File: src/rtl/pipe_stage_reg.sv
`default_nettype none
// =============================================================================
// Module   : pipe_stage_reg
// Purpose  : Valid/ready pipeline register with a saturating backpressure
//            counter. Define PIPE_STAGE_SKID_EN for a main + one-entry skid
//            buffer (capacity 2, registered in_ready); otherwise the stage
//            is a single register with in_ready = out_ready | ~out_valid.
// Revision : 1.0 - initial release
// =============================================================================
module pipe_stage_reg #(
    parameter int DATA_W = 160,
    parameter int CNT_W  = 16
) (
    input  logic              clk,
    input  logic              rst,
    input  logic              flush,
    input  logic              in_valid,
    output logic              in_ready,
    input  logic [DATA_W-1:0] in_data,
    output logic              out_valid,
    input  logic              out_ready,
    output logic [DATA_W-1:0] out_data,
    output logic [CNT_W-1:0]  stall_cnt
);

    localparam logic [CNT_W-1:0] CNT_MAX = '1;

    logic              main_valid;
    logic [DATA_W-1:0] main_data;
    logic              in_fire;
    logic              out_fire;

    assign out_valid = main_valid;
    assign out_data  = main_data;
    assign in_fire   = in_valid & in_ready;
    assign out_fire  = main_valid & out_ready;

`ifdef PIPE_STAGE_SKID_EN
    logic              skid_valid;
    logic [DATA_W-1:0] skid_data;

    // in_ready depends only on skid state, so it never sees out_ready combinationally.
    assign in_ready = ~skid_valid;

    always_ff @(posedge clk) begin
        if (rst || flush) begin
            main_valid <= 1'b0;
            main_data  <= '0;
            skid_valid <= 1'b0;
            skid_data  <= '0;
        end else if (out_fire) begin
            if (skid_valid) begin
                main_data  <= skid_data;
                skid_valid <= 1'b0;
            end else if (in_fire) begin
                main_data  <= in_data;
            end else begin
                main_valid <= 1'b0;
            end
        end else if (in_fire) begin
            if (main_valid) begin
                skid_valid <= 1'b1;
                skid_data  <= in_data;
            end else begin
                main_valid <= 1'b1;
                main_data  <= in_data;
            end
        end
    end
`else
    assign in_ready = out_ready | ~main_valid;

    always_ff @(posedge clk) begin
        if (rst || flush) begin
            main_valid <= 1'b0;
            main_data  <= '0;
        end else if (in_fire) begin
            main_valid <= 1'b1;
            main_data  <= in_data;
        end else if (out_fire) begin
            main_valid <= 1'b0;
        end
    end
`endif

    // Flush deliberately leaves the counter alone; only rst clears it.
    always_ff @(posedge clk) begin
        if (rst) begin
            stall_cnt <= '0;
        end else if (main_valid && !out_ready && stall_cnt != CNT_MAX) begin
            stall_cnt <= stall_cnt + 1'b1;
        end
    end

endmodule
`default_nettype wire

File: config.mk
export PLATFORM = ihp-sg13g2
export DESIGN_NAME = pipe_stage_reg
export DESIGN_NICKNAME = d
export VERILOG_FILES = /design/src/rtl/pipe_stage_reg.sv
export SDC_FILE = /design/constraint.sdc
export NUM_CORES = 1
export LEC_CHECK = 0
export BUFFER_PORTS_ARGS = -buffer_cell sg13g2_buf_1
export CAP_MARGIN = 30
export CORE_MARGIN = 20
export CORE_UTILIZATION = 54
export CTS_BUF_LIST = sg13g2_buf_4 sg13g2_buf_8
export DETAILED_ROUTE_END_ITERATION = 12
export HOLD_SLACK_MARGIN = 0.08
export PLACE_DENSITY = 0.86
export RECOVER_POWER = 50
export SYNTH_ARGS = -nofsm -noshare
export SYNTH_HDL_FRONTEND = slang
export SYNTH_SLANG_ARGS = --single-unit
File: constraint.sdc
create_clock -name clk -period 2.8 [get_ports clk]
set_clock_uncertainty 0.15 [all_clocks]
set_input_delay 0 -clock clk [delete_from_list [all_inputs] [get_ports clk]]
set_output_delay 0 -clock clk [all_outputs]
set_load 0.01 [all_outputs]
Yosys cells after proc, flatten, opt, wreduce, memory -nomap -nowiden

Index checks and enable logic that the tools add are counted.

Input port bits: 165
Bits in latches: 0
Memory bits (read-only): 0
Flip-flop bits (word level): 177
Logic and storage cells: 16
Bits in writable memories: 0
Memories: 0
Output and inout bits: 178

Order comparisons: 0
Shift operators: 0
Equal/unequal tests: 1
Bitwise gates (word level): 4
$mul: 0
Div/mod/pow operators: 0
Mux-type cells: 2
$add $sub $neg: 1
Reductions and logical operators: 5

Operators with widths:

| cell                                                             | count |
|---|---|
| 16-bit by 1-bit adder with 16-bit output (second input constant) | 1 |
| 16-bit inequality test (second input constant)                   | 1 |
| 1-bit bitwise AND                                                | 2 |
| 1-bit logical AND                                                | 2 |
| 1-bit two-way mux                                                | 2 |
| 2-bit nonzero test                                               | 1 |
| 1-bit zero test                                                  | 1 |
| 1-bit logical OR                                                 | 1 |
| 1-bit inverter                                                   | 1 |
| 1-bit bitwise OR                                                 | 1 |

Depth between registers and ports, before layout

Gate-level depths: netlist of the first run.

Word-level depth: 4
Mapped depth: 8
Gate-level depth less buffers: 5

Worst setup path before layout of the first run

OpenSTA, ideal clock, no wires.

Path kind: reg-to-reg
Start point: register stall_cnt[8]
End point: register stall_cnt[10]
Library setup time: 122 ps
Path buffers: 0
Cell stages (with the launch flop): 5
Slack: 1539 ps
Period minus slack after synthesis: 1261 ps
Required time: 2528 ps
Data arrival time: 989 ps
Path through: dfrbpq_1 nand4_1 or4_2 nor2_1 mux2_1

Longest elaborated chain between the ends: 2
Elaborated cells on any way between the ends: 3
Classes of those cells: add/sub (1); eq/ne (1); reduce/logical (1)

Ends and longest elaborated chain:

| item                                                                             | line | text |
|---|---|---|
| start, declared                                                                  | 23   | `output logic [CNT_W-1:0] stall_cnt` |
| start signal, assigned                                                           | 91   | `stall_cnt <= stall_cnt + 1'b1;` |
| branches (longest 2 deep; another with 16-bit by 1-bit adder with 16-bit output) | n/a  |  |

Parallel ways; which one is timed is not known.
A chain may end at the register's enable or synchronous reset.

Final worst setup path of the first run

Start point: register main_valid, in the netlist out_valid
End point: register main_data[35], in the netlist out_data[35]

Longest elaborated chain between the ends: 3

Ends and longest elaborated chain:

| item                   | line | text |
|---|---|---|
| start, declared        | 28   | `logic main_valid;` |
| start signal, assigned | 75   | `main_valid <= 1'b0;` |
| start signal, assigned | 78   | `main_valid <= 1'b1;` |
| start signal, assigned | 81   | `main_valid <= 1'b0;` |
| 1-bit inverter         | 71   | `assign in_ready = out_ready \| ~main_valid;` |
| 1-bit bitwise OR       | 71   |  |
| 1-bit bitwise AND      | 35   | `assign in_fire = in_valid & in_ready;` |
| end signal, assigned   | 79   | `main_data <= in_data;` |
| end, declared          | 29   | `logic [DATA_W-1:0] main_data;` |

Every way passes these cells.

==> results of run 1 <==
layout make-up:
type	count	area, um^2	area share [%]
tie cells	177	1280	5.65
clock inverters	15	81.6	0.359
multi-input cells	558	4580	20.2
clock buffers	49	1160	5.09
flip-flops and latches	177	8670	38.2
repair buffers	658	6910	30.4
inverters	7	38.1	0.168
metal layers:
layer | track usage [%] | wire (um) | share of wire [%] | vias up
Metal5 | 0 | 119 | 0.21 | -
Metal1 | - | - | - | 4257
Metal4 | 5.46 | 8560 | 15 | 16
Metal2 | 47.8 | 26600 | 46 | 4865
Metal3 | 25.3 | 22700 | 39 | 1041
what timing repair did:
| action | 4_1_cts | 5_1_grt |
|---|---|---|
| hold buffers | 235 | 0 |
| hold endpoints to repair | 177 | 0 |
| endpoints found under the setup margin | 0 | 0 |
worst max-delay path, stage by stage, from the launching register on:
cell and delay, ps:
dfrbpq_1 200, nor2b_1 120, nor2_1 340, buf_1 230
buf_1 180, buf_1 200, nand2_1 110, a21oi_1 110
dlygate4sd3_1 400
state kept, by name, summed over array words and instances (netlist names):
register and count:
stall_cnt 16, out_valid 1, out_data 160
power by group:
part | total (mW) | switching, mW | internal, mW
logic | 0.569 | 0.297 | 0.272
registers | 3.54 | 0.0313 | 3.51
clock network | 2.14 | 0.835 | 1.30
how the worst max path moves through the flow:
stage                      start       endpoint  cells after the start
floorplan           stall_cnt[8]  stall_cnt[10]                      4
global placement       out_valid  out_data[121]                      9
detailed placement     out_valid  out_data[101]                      9
CTS                    out_valid   out_data[36]                      8
global route           out_valid   out_data[35]                      8
finish                 out_valid   out_data[35]                      8
stage by stage:
stage          cells  area [um^2]
3_5_place_dp    1342        17700
6_report        1641        22700
3_3_place_gp    1342        17700
5_1_grt         1641        22700
4_1_cts         1641        22700
2_1_floorplan    978        15200
layout by cell type, fill, tap and decap left out, types with 5 or more instances in the layout:
cell type,Yosys,final
a21oi_1,169,169
nor3_1,10,10
buf_8,12,49
buf_1,27,420
nor2b_1,6,6
nand2_1,324,324
inv_1,7,22
mux2_1,5,5
nand4_1,6,6
tiehi,1,177
dfrbpq_1,177,177
dlygate4sd3_1,0,235
nor2_1,14,14
cells by family after synthesis:
kind of cell / Yosys count / synth area share (%)
AO/OA/AOI/OAI: 174 / 11.3
buffers and inverters: 66 / 5.00
flip-flops: 177 / 62.1
multiplexers: 5 / 0.650
other: 1 / 0.0520
AND/OR/NAND/NOR: 379 / 20.8
==> results.tsv, run 1 <==
metric	value	unit
clk buf depth	3	
Initial Utilization	56.2	%
TritonCTS clock tree	done	
total power	6.24	mW
final worst slack	628	ps
Vias	10200	
CP arrival	2210	ps
DR iter-0 viols	1073	
area delta synth->final	62.8	%
most frequent cell after synthesis	nand2_1	
Pre-antenna DRT Iters	5	
class of the worst hold path	in -> reg	
Hold Path Depth	4	
Clk Latency, worst-skew pair	310	ps
Inserted Diodes	0	
Post-synth top cells	nand2_1, dfrbpq_1, a21oi_1	
Place WS	1080	ps
final period utilization	77.6	%
port bufs	342	
Final TNS setup	0	ps
Distinct cells, synth	25	
post-CTS resize count	0	
Num CTS Buffers	49	
critical path type	reg -> reg	
Hold WS	91.8	ps
Hold Startpoint	in_data[26]	
vias in the first global route	9713	
ANT nets after route	0	
Post-synth top flop	dfrbpq_1	
min cycle time layout	2170	ps
fin util	91.5	%
synthesized area	14000	um^2
max_slew headroom	83.4	%
H-tree Lvls	5	
Tap Count	0	
max-fanout violation count	1	
RSZ-0062 raised after global routing	no	
reg2reg setup slack	630	ps
Clock Sinks	177	
Synth Instances	802	
routed len/inst	35.3	um
Max FO, Critical Path	8	
f_max	460	MHz
Yosys top cell area share	62.1	%
core footprint	24800	um^2
Area contributors post-synth	dfrbpq_1, nand2_1, a21oi_1	
DRC Markers	0	
worst flop-to-flop path endpoint	out_data[35]	
# IOs	343	
first-pass GRT wire length	82600	um
status	finished with violations	
Ys Warns	1	
share of cells above drive strength 1	3.47	%
post-synthesis sequential area ratio	62.1	%
LEAKAGE	368	nW
VDD IR-drop max	5.38	mV
initial antenna violation count	0	
global-route usage over all layers	18.9	%
Final Slew Violations	0	
failing checks	max-fanout violations	
gpl congestion	0.637	
Power per Cell Area	275	nW/um^2
total grt overflow	0	
die area	40300	um^2
Worst Path Required	2840	ps
largest area contributor in the synthesized netlist	dfrbpq_1	
end of the worst hold path	out_data[26]	
fillers	583	
Final Hold Viols	0	
number of vias per cell	6.20	
# rows	41	
Slew @ Worst Pin	415	ps
Worst setup EP type	flop	
flops & latches, synth	177	
max cap viols	0	
Reg2Reg Depth	8	
final count of negative-setup-slack endpoints	0	
Die Span X	201	um
Worst setup SP type	flop	
nets	1793	
largest net degree at the start of global routing	17	
syn avg cell area	17.4	um^2
dpl hpwl	29500	um
DIE HEIGHT	201	um
Post-CTS Setup Bufs	0	
worst r2r src	out_valid	
Clock transition at path regs	30	ps
CTS root buf	buf_8	
Detailed Route WL	57900	um
(Power assumes the default switching activity.)
==> run 2, diff against run 1 <==
--- a/config.mk
+++ b/config.mk
@@ -8,11 +8,11 @@
 export BUFFER_PORTS_ARGS = -buffer_cell sg13g2_buf_1
 export CAP_MARGIN = 30
 export CORE_MARGIN = 20
-export CORE_UTILIZATION = 54
+export CORE_UTILIZATION = 50
 export CTS_BUF_LIST = sg13g2_buf_4 sg13g2_buf_8
 export DETAILED_ROUTE_END_ITERATION = 12
 export HOLD_SLACK_MARGIN = 0.08
-export PLACE_DENSITY = 0.86
+export PLACE_DENSITY = 0.8
 export RECOVER_POWER = 50
 export SYNTH_ARGS = -nofsm -noshare
 export SYNTH_HDL_FRONTEND = slang
==> constraint.sdc (replaced) <==
create_clock -name clk -period 2.05 [get_ports clk]
set_clock_uncertainty 0.15 [all_clocks]
set_input_delay 0 -clock clk [delete_from_list [all_inputs] [get_ports clk]]
set_output_delay 0 -clock clk [all_outputs]
set_load 0.01 [all_outputs]
==> run 2 against run 1 <==
The run still ends with max-fanout violations unresolved. Sequential cell count unchanged. Sequential share of layout area decreased by 0.34 points. Cell count increased by 0.85%. First-iteration DRC count decreased by 5.9%.
==> results.tsv, run 2 (synthesis results as in run 1) <==
metric	value	unit	change
H-tree Lvls	5		unchanged
share of cells above drive strength 1	4.05	%	+0.57 points
final count of negative-setup-slack endpoints	0		unchanged
final period utilization	94.7	%	+17 points
Metal2 Use GR	43.1	%	-4.6 points
Seq pwr share	56.8	%	about the same
number of vias per cell	5.93		-4.5%
most common cell after layout, fill and taps aside	buf_1		
Tap Count	0		unchanged
DRC Markers	0		unchanged
CP arrival	1980	ps	-230 ps
Post-CTS Setup Bufs	0		unchanged
fillers	850		+46%
min cycle time layout	1940	ps	-232 ps
port bufs	342		unchanged
Critical Path Slowest Stage Cell	dlygate4sd3_1		
largest net degree at the start of global routing	17		unchanged
Pre-antenna DRT Iters	5		unchanged
ANT nets after route	0		unchanged
max_slew headroom	85.2	%	+1.8 points
Cells after DPL	1351		+0.67%
total grt overflow	0		unchanged
Initial Utilization	51.6	%	-4.6 points
die area	42900	um^2	+6.4%
Final TNS setup	0	ps	unchanged
Worst Path Required	2090	ps	-750 ps
Metal3 Use GR	22.2	%	-3.1 points
switching share of power	18.3	%	-0.38 points
Worst setup EP type	flop		
Hold WS	88.9	ps	-2.82 ps
Clock transition at path regs	30	ps	about the same
Top cell by count, worst path	buf_1		
area delta synth->final	64.3	%	
critical path's largest stage delay	380	ps	-20 ps
Power per Cell Area	371	nW/um^2	+35%
Placed Area	17800	um^2	+0.62%
Final Hold Viols	0		unchanged
gpl congestion	0.614		-3.5%
Detailed Route WL	54200	um	-6.4%
class of the worst hold path	in -> reg		
final worst slack	110	ps	-518 ps
Num CTS Buffers	49		unchanged
Max FO, Critical Path	8		unchanged
clock power share	34.0	%	-0.2 points
Die Span X	207	um	+3.1%
RSZ-0062 raised after global routing	no		
post-route cell area	22900	um^2	+0.89%
Worst setup SP type	flop		
Slew @ Worst Pin	371	ps	-44.4 ps
fin util	84.7	%	-6.8 points
Power Internal	6.95	mW	+37%
routed len/inst	32.8	um	-7.2%
critical path type	reg -> reg		
clk buf depth	3		unchanged
most frequent cells in the layout	buf_1, nand2_1, dlygate4sd3_1		
nets	1807		+0.78%
LEAKAGE	476	nW	+29%
CP Buf/Inv Count	4		unchanged
Critical Path, Cell by Cell	nor2b_1 -> inv_1 -> nand2_2 -> buf_1 -> buf_1 -> nand2_1 -> a21oi_1 -> dlygate4sd3_1		
delay-heaviest family, CP	buffers and inverters		
sw power	1.55	mW	+33%
Final Slew Violations	0		unchanged
failing checks	max-fanout violations		
initial antenna violation count	0		unchanged
TritonCTS clock tree	done		
Logic pwr share	9.1	%	about the same
GR peak layer	Metal2		
max FFs per register	160		unchanged
global-route usage over all layers	16.5	%	-2.4 points
Vias	9808		-3.6%
max cap viols	0		unchanged
DR iter-0 viols	1010		-5.9%
status	finished with violations		
Inserted Diodes	0		unchanged
max-fanout violation count	1		unchanged
# rows	43		+4.9%
Metal4 usage	3.28	%	-2.2 points
CTS root buf	buf_8		
dpl hpwl	29100	um	-1.4%
first-pass GRT wire length	77700	um	-5.9%
Clock Sinks	177		unchanged
total power	8.50	mW	+36%
f_max	515	MHz	+12%
Clk Latency, worst-skew pair	310	ps	about the same
VDD IR-drop max	6.81	mV	+27%
Place WS	473	ps	-608 ps
core footprint	27100	um^2	+9.0%
DIE HEIGHT	207	um	+3.1%
Cell Count, Final, Fillers Out	1655		+0.85%
vias in the first global route	9568		-1.5%
# IOs	343		unchanged
-- run 2: cell types whose count changed in the layout (fill, tap and decap cells not counted) --
cell           before  now
nor2_1             14   13
buf_4               0    1
buf_2               3    8
dlygate4sd3_1     235  240
nand2_2             0    1
buf_8              49   51
nand2_1           324  323
buf_1             420  421
nor2_2              0    1
-- run 2: power by group through the flow --
| stage | sequential, mW | clock (mW) | combinational (mW) |
|---|---|---|---|
| 2_1_floorplan | 4.88 | 0 | 0.217 |
| 3_3_place_gp | 4.86 | 0 | 0.416 |
| 3_5_place_dp | 4.86 | 0 | 0.423 |
| 4_1_cts | 4.83 | 2.80 | 0.687 |
| 5_1_grt | 4.83 | 3.03 | 0.824 |
| 6_report | 4.83 | 2.89 | 0.776 |
-- run 2: final timing paths --
check | start | slack (ps) | to | cells past startpoint
min reg2reg | out_data[24] | 150 | out_data[24] | 2
min | in_data[55] | 90 | out_data[55] | 4
max reg2reg | out_valid | 110 | out_data[153] | 8
max | out_valid | 110 | out_data[153] | 8
-- run 2: final cells by class --
| cell class | instances | area [um^2] | share of cell area [%] |
|---|---|---|---|
| Clock buffer | 49 | 1160 | 5.04 |
| Clock inverter | 15 | 81.6 | 0.356 |
| Inverter | 7 | 38.1 | 0.166 |
| Multi-Input combinational cell | 558 | 4590 | 20.0 |
| Sequential cell | 177 | 8670 | 37.8 |
| Tie cell | 177 | 1280 | 5.60 |
| Timing Repair Buffer | 672 | 7110 | 31.0 |
-- run 2: routing by layer --
metal	routed length [um]	vias to the layer above
Metal1	-	4291
Metal2	26400	4732
Metal3	21500	765
Metal4	6210	20
Metal5	135	-
-- run 2: worst min-delay path, stage by stage --
cell           delay, ps
dlygate4sd3_1        360
buf_1                 70
nand2_1               30
a21oi_1               50
-- run 2: timing repair --
action                                  in CTS  in global routing
gates resized for setup                      0                  5
hold endpoints to repair                   177                  2
hold buffers                               238                  2
endpoints found under the setup margin       0                 22
==> run 3, diff against run 2 <==
==> config.mk (replaced) <==
export PLATFORM = ihp-sg13g2
export DESIGN_NAME = pipe_stage_reg
export DESIGN_NICKNAME = d
export VERILOG_FILES = /design/src/rtl/pipe_stage_reg.sv
export SDC_FILE = /design/constraint.sdc
export NUM_CORES = 1
export LEC_CHECK = 0
export CAP_MARGIN = 30
export CORE_MARGIN = 20
export CORE_UTILIZATION = 63
export CTS_BUF_LIST = sg13g2_buf_4 sg13g2_buf_8
export DETAILED_ROUTE_END_ITERATION = 12
export DONT_BUFFER_PORTS = 1
export HOLD_SLACK_MARGIN = 0.08
export PLACE_DENSITY = 0.81
export RECOVER_POWER = 50
export SYNTH_ARGS = -nofsm -noshare
export SYNTH_HDL_FRONTEND = slang
export SYNTH_SLANG_ARGS = --single-unit
export TNS_END_PERCENT = 100
==> run 3 against run 2 <==
The flow now stops in global routing (5_1_grt). Synthesized cell count unchanged. Area after synthesis is the same.
==> results.tsv, run 3 <==
metric	value	unit	change
status	stopped before the end		
Failed at	global routing (5_1_grt)		
Log Error	[ERROR DPL-0038] Utilization greater than 100%, impossible to legalize		
Post-synth top cells	nand2_1, dfrbpq_1, a21oi_1		
clk buf depth	3		unchanged
syn avg cell area	17.4	um^2	unchanged
Area contributors post-synth	dfrbpq_1, nand2_1, a21oi_1		
Distinct cells, synth	25		unchanged
post-CTS resize count	0		unchanged
post-synthesis sequential area ratio	62.1	%	unchanged
CTS root buf	buf_8		
dpl hpwl	27300	um	-6.0%
largest net degree at the start of global routing	23		
Ys Warns	1		unchanged
most frequent cell after synthesis	nand2_1		
Synth Instances	802		unchanged
synthesized area	14000	um^2	unchanged
Post-CTS Setup Bufs	0		unchanged
flops & latches, synth	177		unchanged
worst_ep grt	out_data[52]$_SDFFE_PP0P_/D		
Post-synth top flop	dfrbpq_1		
Num CTS Buffers	49		unchanged
# IOs	343		unchanged
gpl congestion	0.628		+2.2%
largest area contributor in the synthesized netlist	dfrbpq_1		
Die Span X	189	um	-8.8%
H-tree Lvls	5		unchanged
# rows	38		-12%
Initial Utilization	65.5	%	+14 points
worst endpoint type	register data pin		
Yosys top cell area share	62.1	%	unchanged
Clock Sinks	177		unchanged
DIE HEIGHT	189	um	-8.8%
port bufs	0		-100%
-- run 3: cell families after synthesis --
| kind of cell | Yosys count | share of synthesized area (%) |
|---|---|---|
| buffers and inverters | 66 | 5.00 |
| AOI/OAI and AO/OA | 174 | 11.3 |
| muxes | 5 | 0.650 |
| other | 1 | 0.0520 |
| and+or+nand+nor | 379 | 20.8 |
| DFF | 177 | 62.1 |
-- run 3: through the flow --
stage / cell area [um^2] / setup slack, ps / std cells / hold slack (ps)
after floorplan: 15200 / 789 / 978 / -44.5
after global placement: 15200 / 473 / 1000 / -88.3
after detailed placement: 15200 / 382 / 1000 / -89.9
after CTS: 19900 / 19.5 / 1278 / -350
-- run 3: timing repair --
action	4_1_cts
hold buffers	214
hold endpoints to repair	178
endpoints found under the setup margin	0
==> run 4, diff against run 3 <==
--- a/config.mk
+++ b/config.mk
@@ -7,12 +7,10 @@
 export LEC_CHECK = 0
 export CAP_MARGIN = 30
 export CORE_MARGIN = 20
-export CORE_UTILIZATION = 63
-export CTS_BUF_LIST = sg13g2_buf_4 sg13g2_buf_8
+export CORE_UTILIZATION = 40
 export DETAILED_ROUTE_END_ITERATION = 12
 export DONT_BUFFER_PORTS = 1
-export HOLD_SLACK_MARGIN = 0.08
-export PLACE_DENSITY = 0.81
+export PLACE_DENSITY_LB_ADDON = 0.15
 export RECOVER_POWER = 50
 export SYNTH_ARGS = -nofsm -noshare
 export SYNTH_HDL_FRONTEND = slang
==> run 4 against run 3 <==
The flow now finishes, with violations (max-fanout violations).
==> results.tsv, run 4 (synthesis results as in run 1) <==
metric	value	unit	change
status	finished with violations		
failing checks	max-fanout violations		
routed len/inst	29.9	um	
clk buf depth	3		unchanged
Clk Latency, worst-skew pair	370	ps	
min cycle time layout	1910	ps	
# IOs	343		unchanged
Worst setup SP type	flop		
CP arrival	2020	ps	
core footprint	33800	um^2	
DRC Markers	0		
CP Buf/Inv Count	4		
Reg2Reg Depth	8		
end of the worst hold path	out_valid		
dpl hpwl	27900	um	+2.3%
max FFs per register	160		
max cap viols	0		
final count of negative-setup-slack endpoints	0		
reg2reg setup slack	140	ps	
Place WS	427	ps	+45.3 ps
critical path type	reg -> reg		
H-tree Lvls	5		unchanged
initial antenna violation count	0		
ANT nets after route	0		
Final Hold Viols	0		
LEAKAGE	931	nW	
Cells after DPL	1011		+1.1%
Cell Count, Final, Fillers Out	1413		
Final Slew Violations	0		
CTS root buf	buf_8		
worst r2r src	out_valid		
total power	9.07	mW	
max_slew headroom	87.7	%	
Top cell by count, worst path	dlygate4sd3_1		
most frequent cells in the layout	dlygate4sd3_1, nand2_1, dfrbpq_1, tiehi, a21oi_1		
share of cells above drive strength 1	4.74	%	
class of the worst hold path	in -> reg		
Critical Path, Cell by Cell	nor2b_2 -> nor2_2 -> buf_8 -> buf_1 -> nand2_1 -> dlygate4sd3_1 -> a21oi_1 -> dlygate4sd3_1		
number of vias per cell	5.40		
DIE HEIGHT	227	um	+20%
critical path depth in cells	8		
Tap Count	0		
max-fanout violation count	1		
gpl congestion	0.582		-7.3%
port bufs	0		unchanged
Worst Path Required	2160	ps	
Die Span X	227	um	+20%
TritonCTS clock tree	done		
Inserted Diodes	0		
nets	1565		
first-pass GRT wire length	56200	um	
Post-CTS Setup Bufs	0		unchanged
Pre-antenna DRT Iters	5		
Initial Utilization	41.3	%	-24 points
die area	51400	um^2	
delay-heaviest family, CP	buffers and inverters		
area delta synth->final	60.3	%	
Critical Path Slowest Stage Cell	dlygate4sd3_1		
largest net degree at the start of global routing	23		
# rows	48		+26%
Hold Path Depth	3		
Slew @ Worst Pin	309	ps	
f_max	524	MHz	
Clock transition at path regs	30	ps	
critical path's largest stage delay	390	ps	
total grt overflow	0		
worst flop-to-flop path endpoint	out_data[47]		
VDD IR-drop max	10.6	mV	
Worst setup EP type	flop		
Vias	7635		
Max FO, Critical Path	8		
Detailed Route WL	42300	um	
DR iter-0 viols	433		
vias in the first global route	7133		
Power per Cell Area	405	nW/um^2	
final worst slack	140	ps	
Clock Sinks	177		unchanged
final period utilization	93.2	%	
global-route usage over all layers	9.82	%	
most common cell after layout, fill and taps aside	dlygate4sd3_1		
Hold Startpoint	in_valid		
Num CTS Buffers	49		unchanged
[run 4: layer usage]
metal	share of wire (%)	wire length [um]	GRT usage [%]
Metal2	53	22300	24.5
Metal3	43	18200	15.2
Metal4	4.1	1760	0.632
Metal5	0	0	0
[run 4: where the power goes]
part | internal [mW] | switching [mW]
sequential | 4.79 | 0.0784
clock | 2.34 | 1.15
combinational | 0.426 | 0.279
[run 4: cell type report]
class,instances,area [um^2]
fillers,1476,11400
flip-flops and latches,177,8670
repair buffers,430,6210
multi-input cells,558,4590
clock buffers,49,1500
tie cells,177,1280
clock inverters,15,81.6
inverters,7,38.1
[run 4: how the worst max path moves through the flow]
stage,start,end,slack (ps)
after floorplan,stall_cnt[8],stall_cnt[10],790
after global placement,out_valid,out_data[121],450
after detailed placement,out_valid,out_data[69],430
after CTS,out_valid,out_data[115],20
after global routing,out_valid,out_data[74],-1
final,out_valid,out_data[47],140
[run 4: tightest hold or removal path: stages]
cell	delay (ps)
dlygate4sd3_1	380
inv_1	70
a21oi_1	70
[run 4: metrics by stage]
stage	hold WS (ps)	cell area, um^2	util, %	TNS, ps
2_1_floorplan	-44.5	15200	-	0
3_5_place_dp	-87.1	15300	45.2	0
6_report	32.5	22400	66.2	0
3_3_place_gp	-86.2	15300	45.2	0
5_1_grt	17.4	22400	66.2	-1.04
4_1_cts	-423	20400	60.4	0
[run 4: timing repair]
action | CTS | global route
hold buffers | 216 | 119
gates resized for setup | 0 | 5
setup endpoints to repair | 0 | 3
hold endpoints to repair | 177 | 69
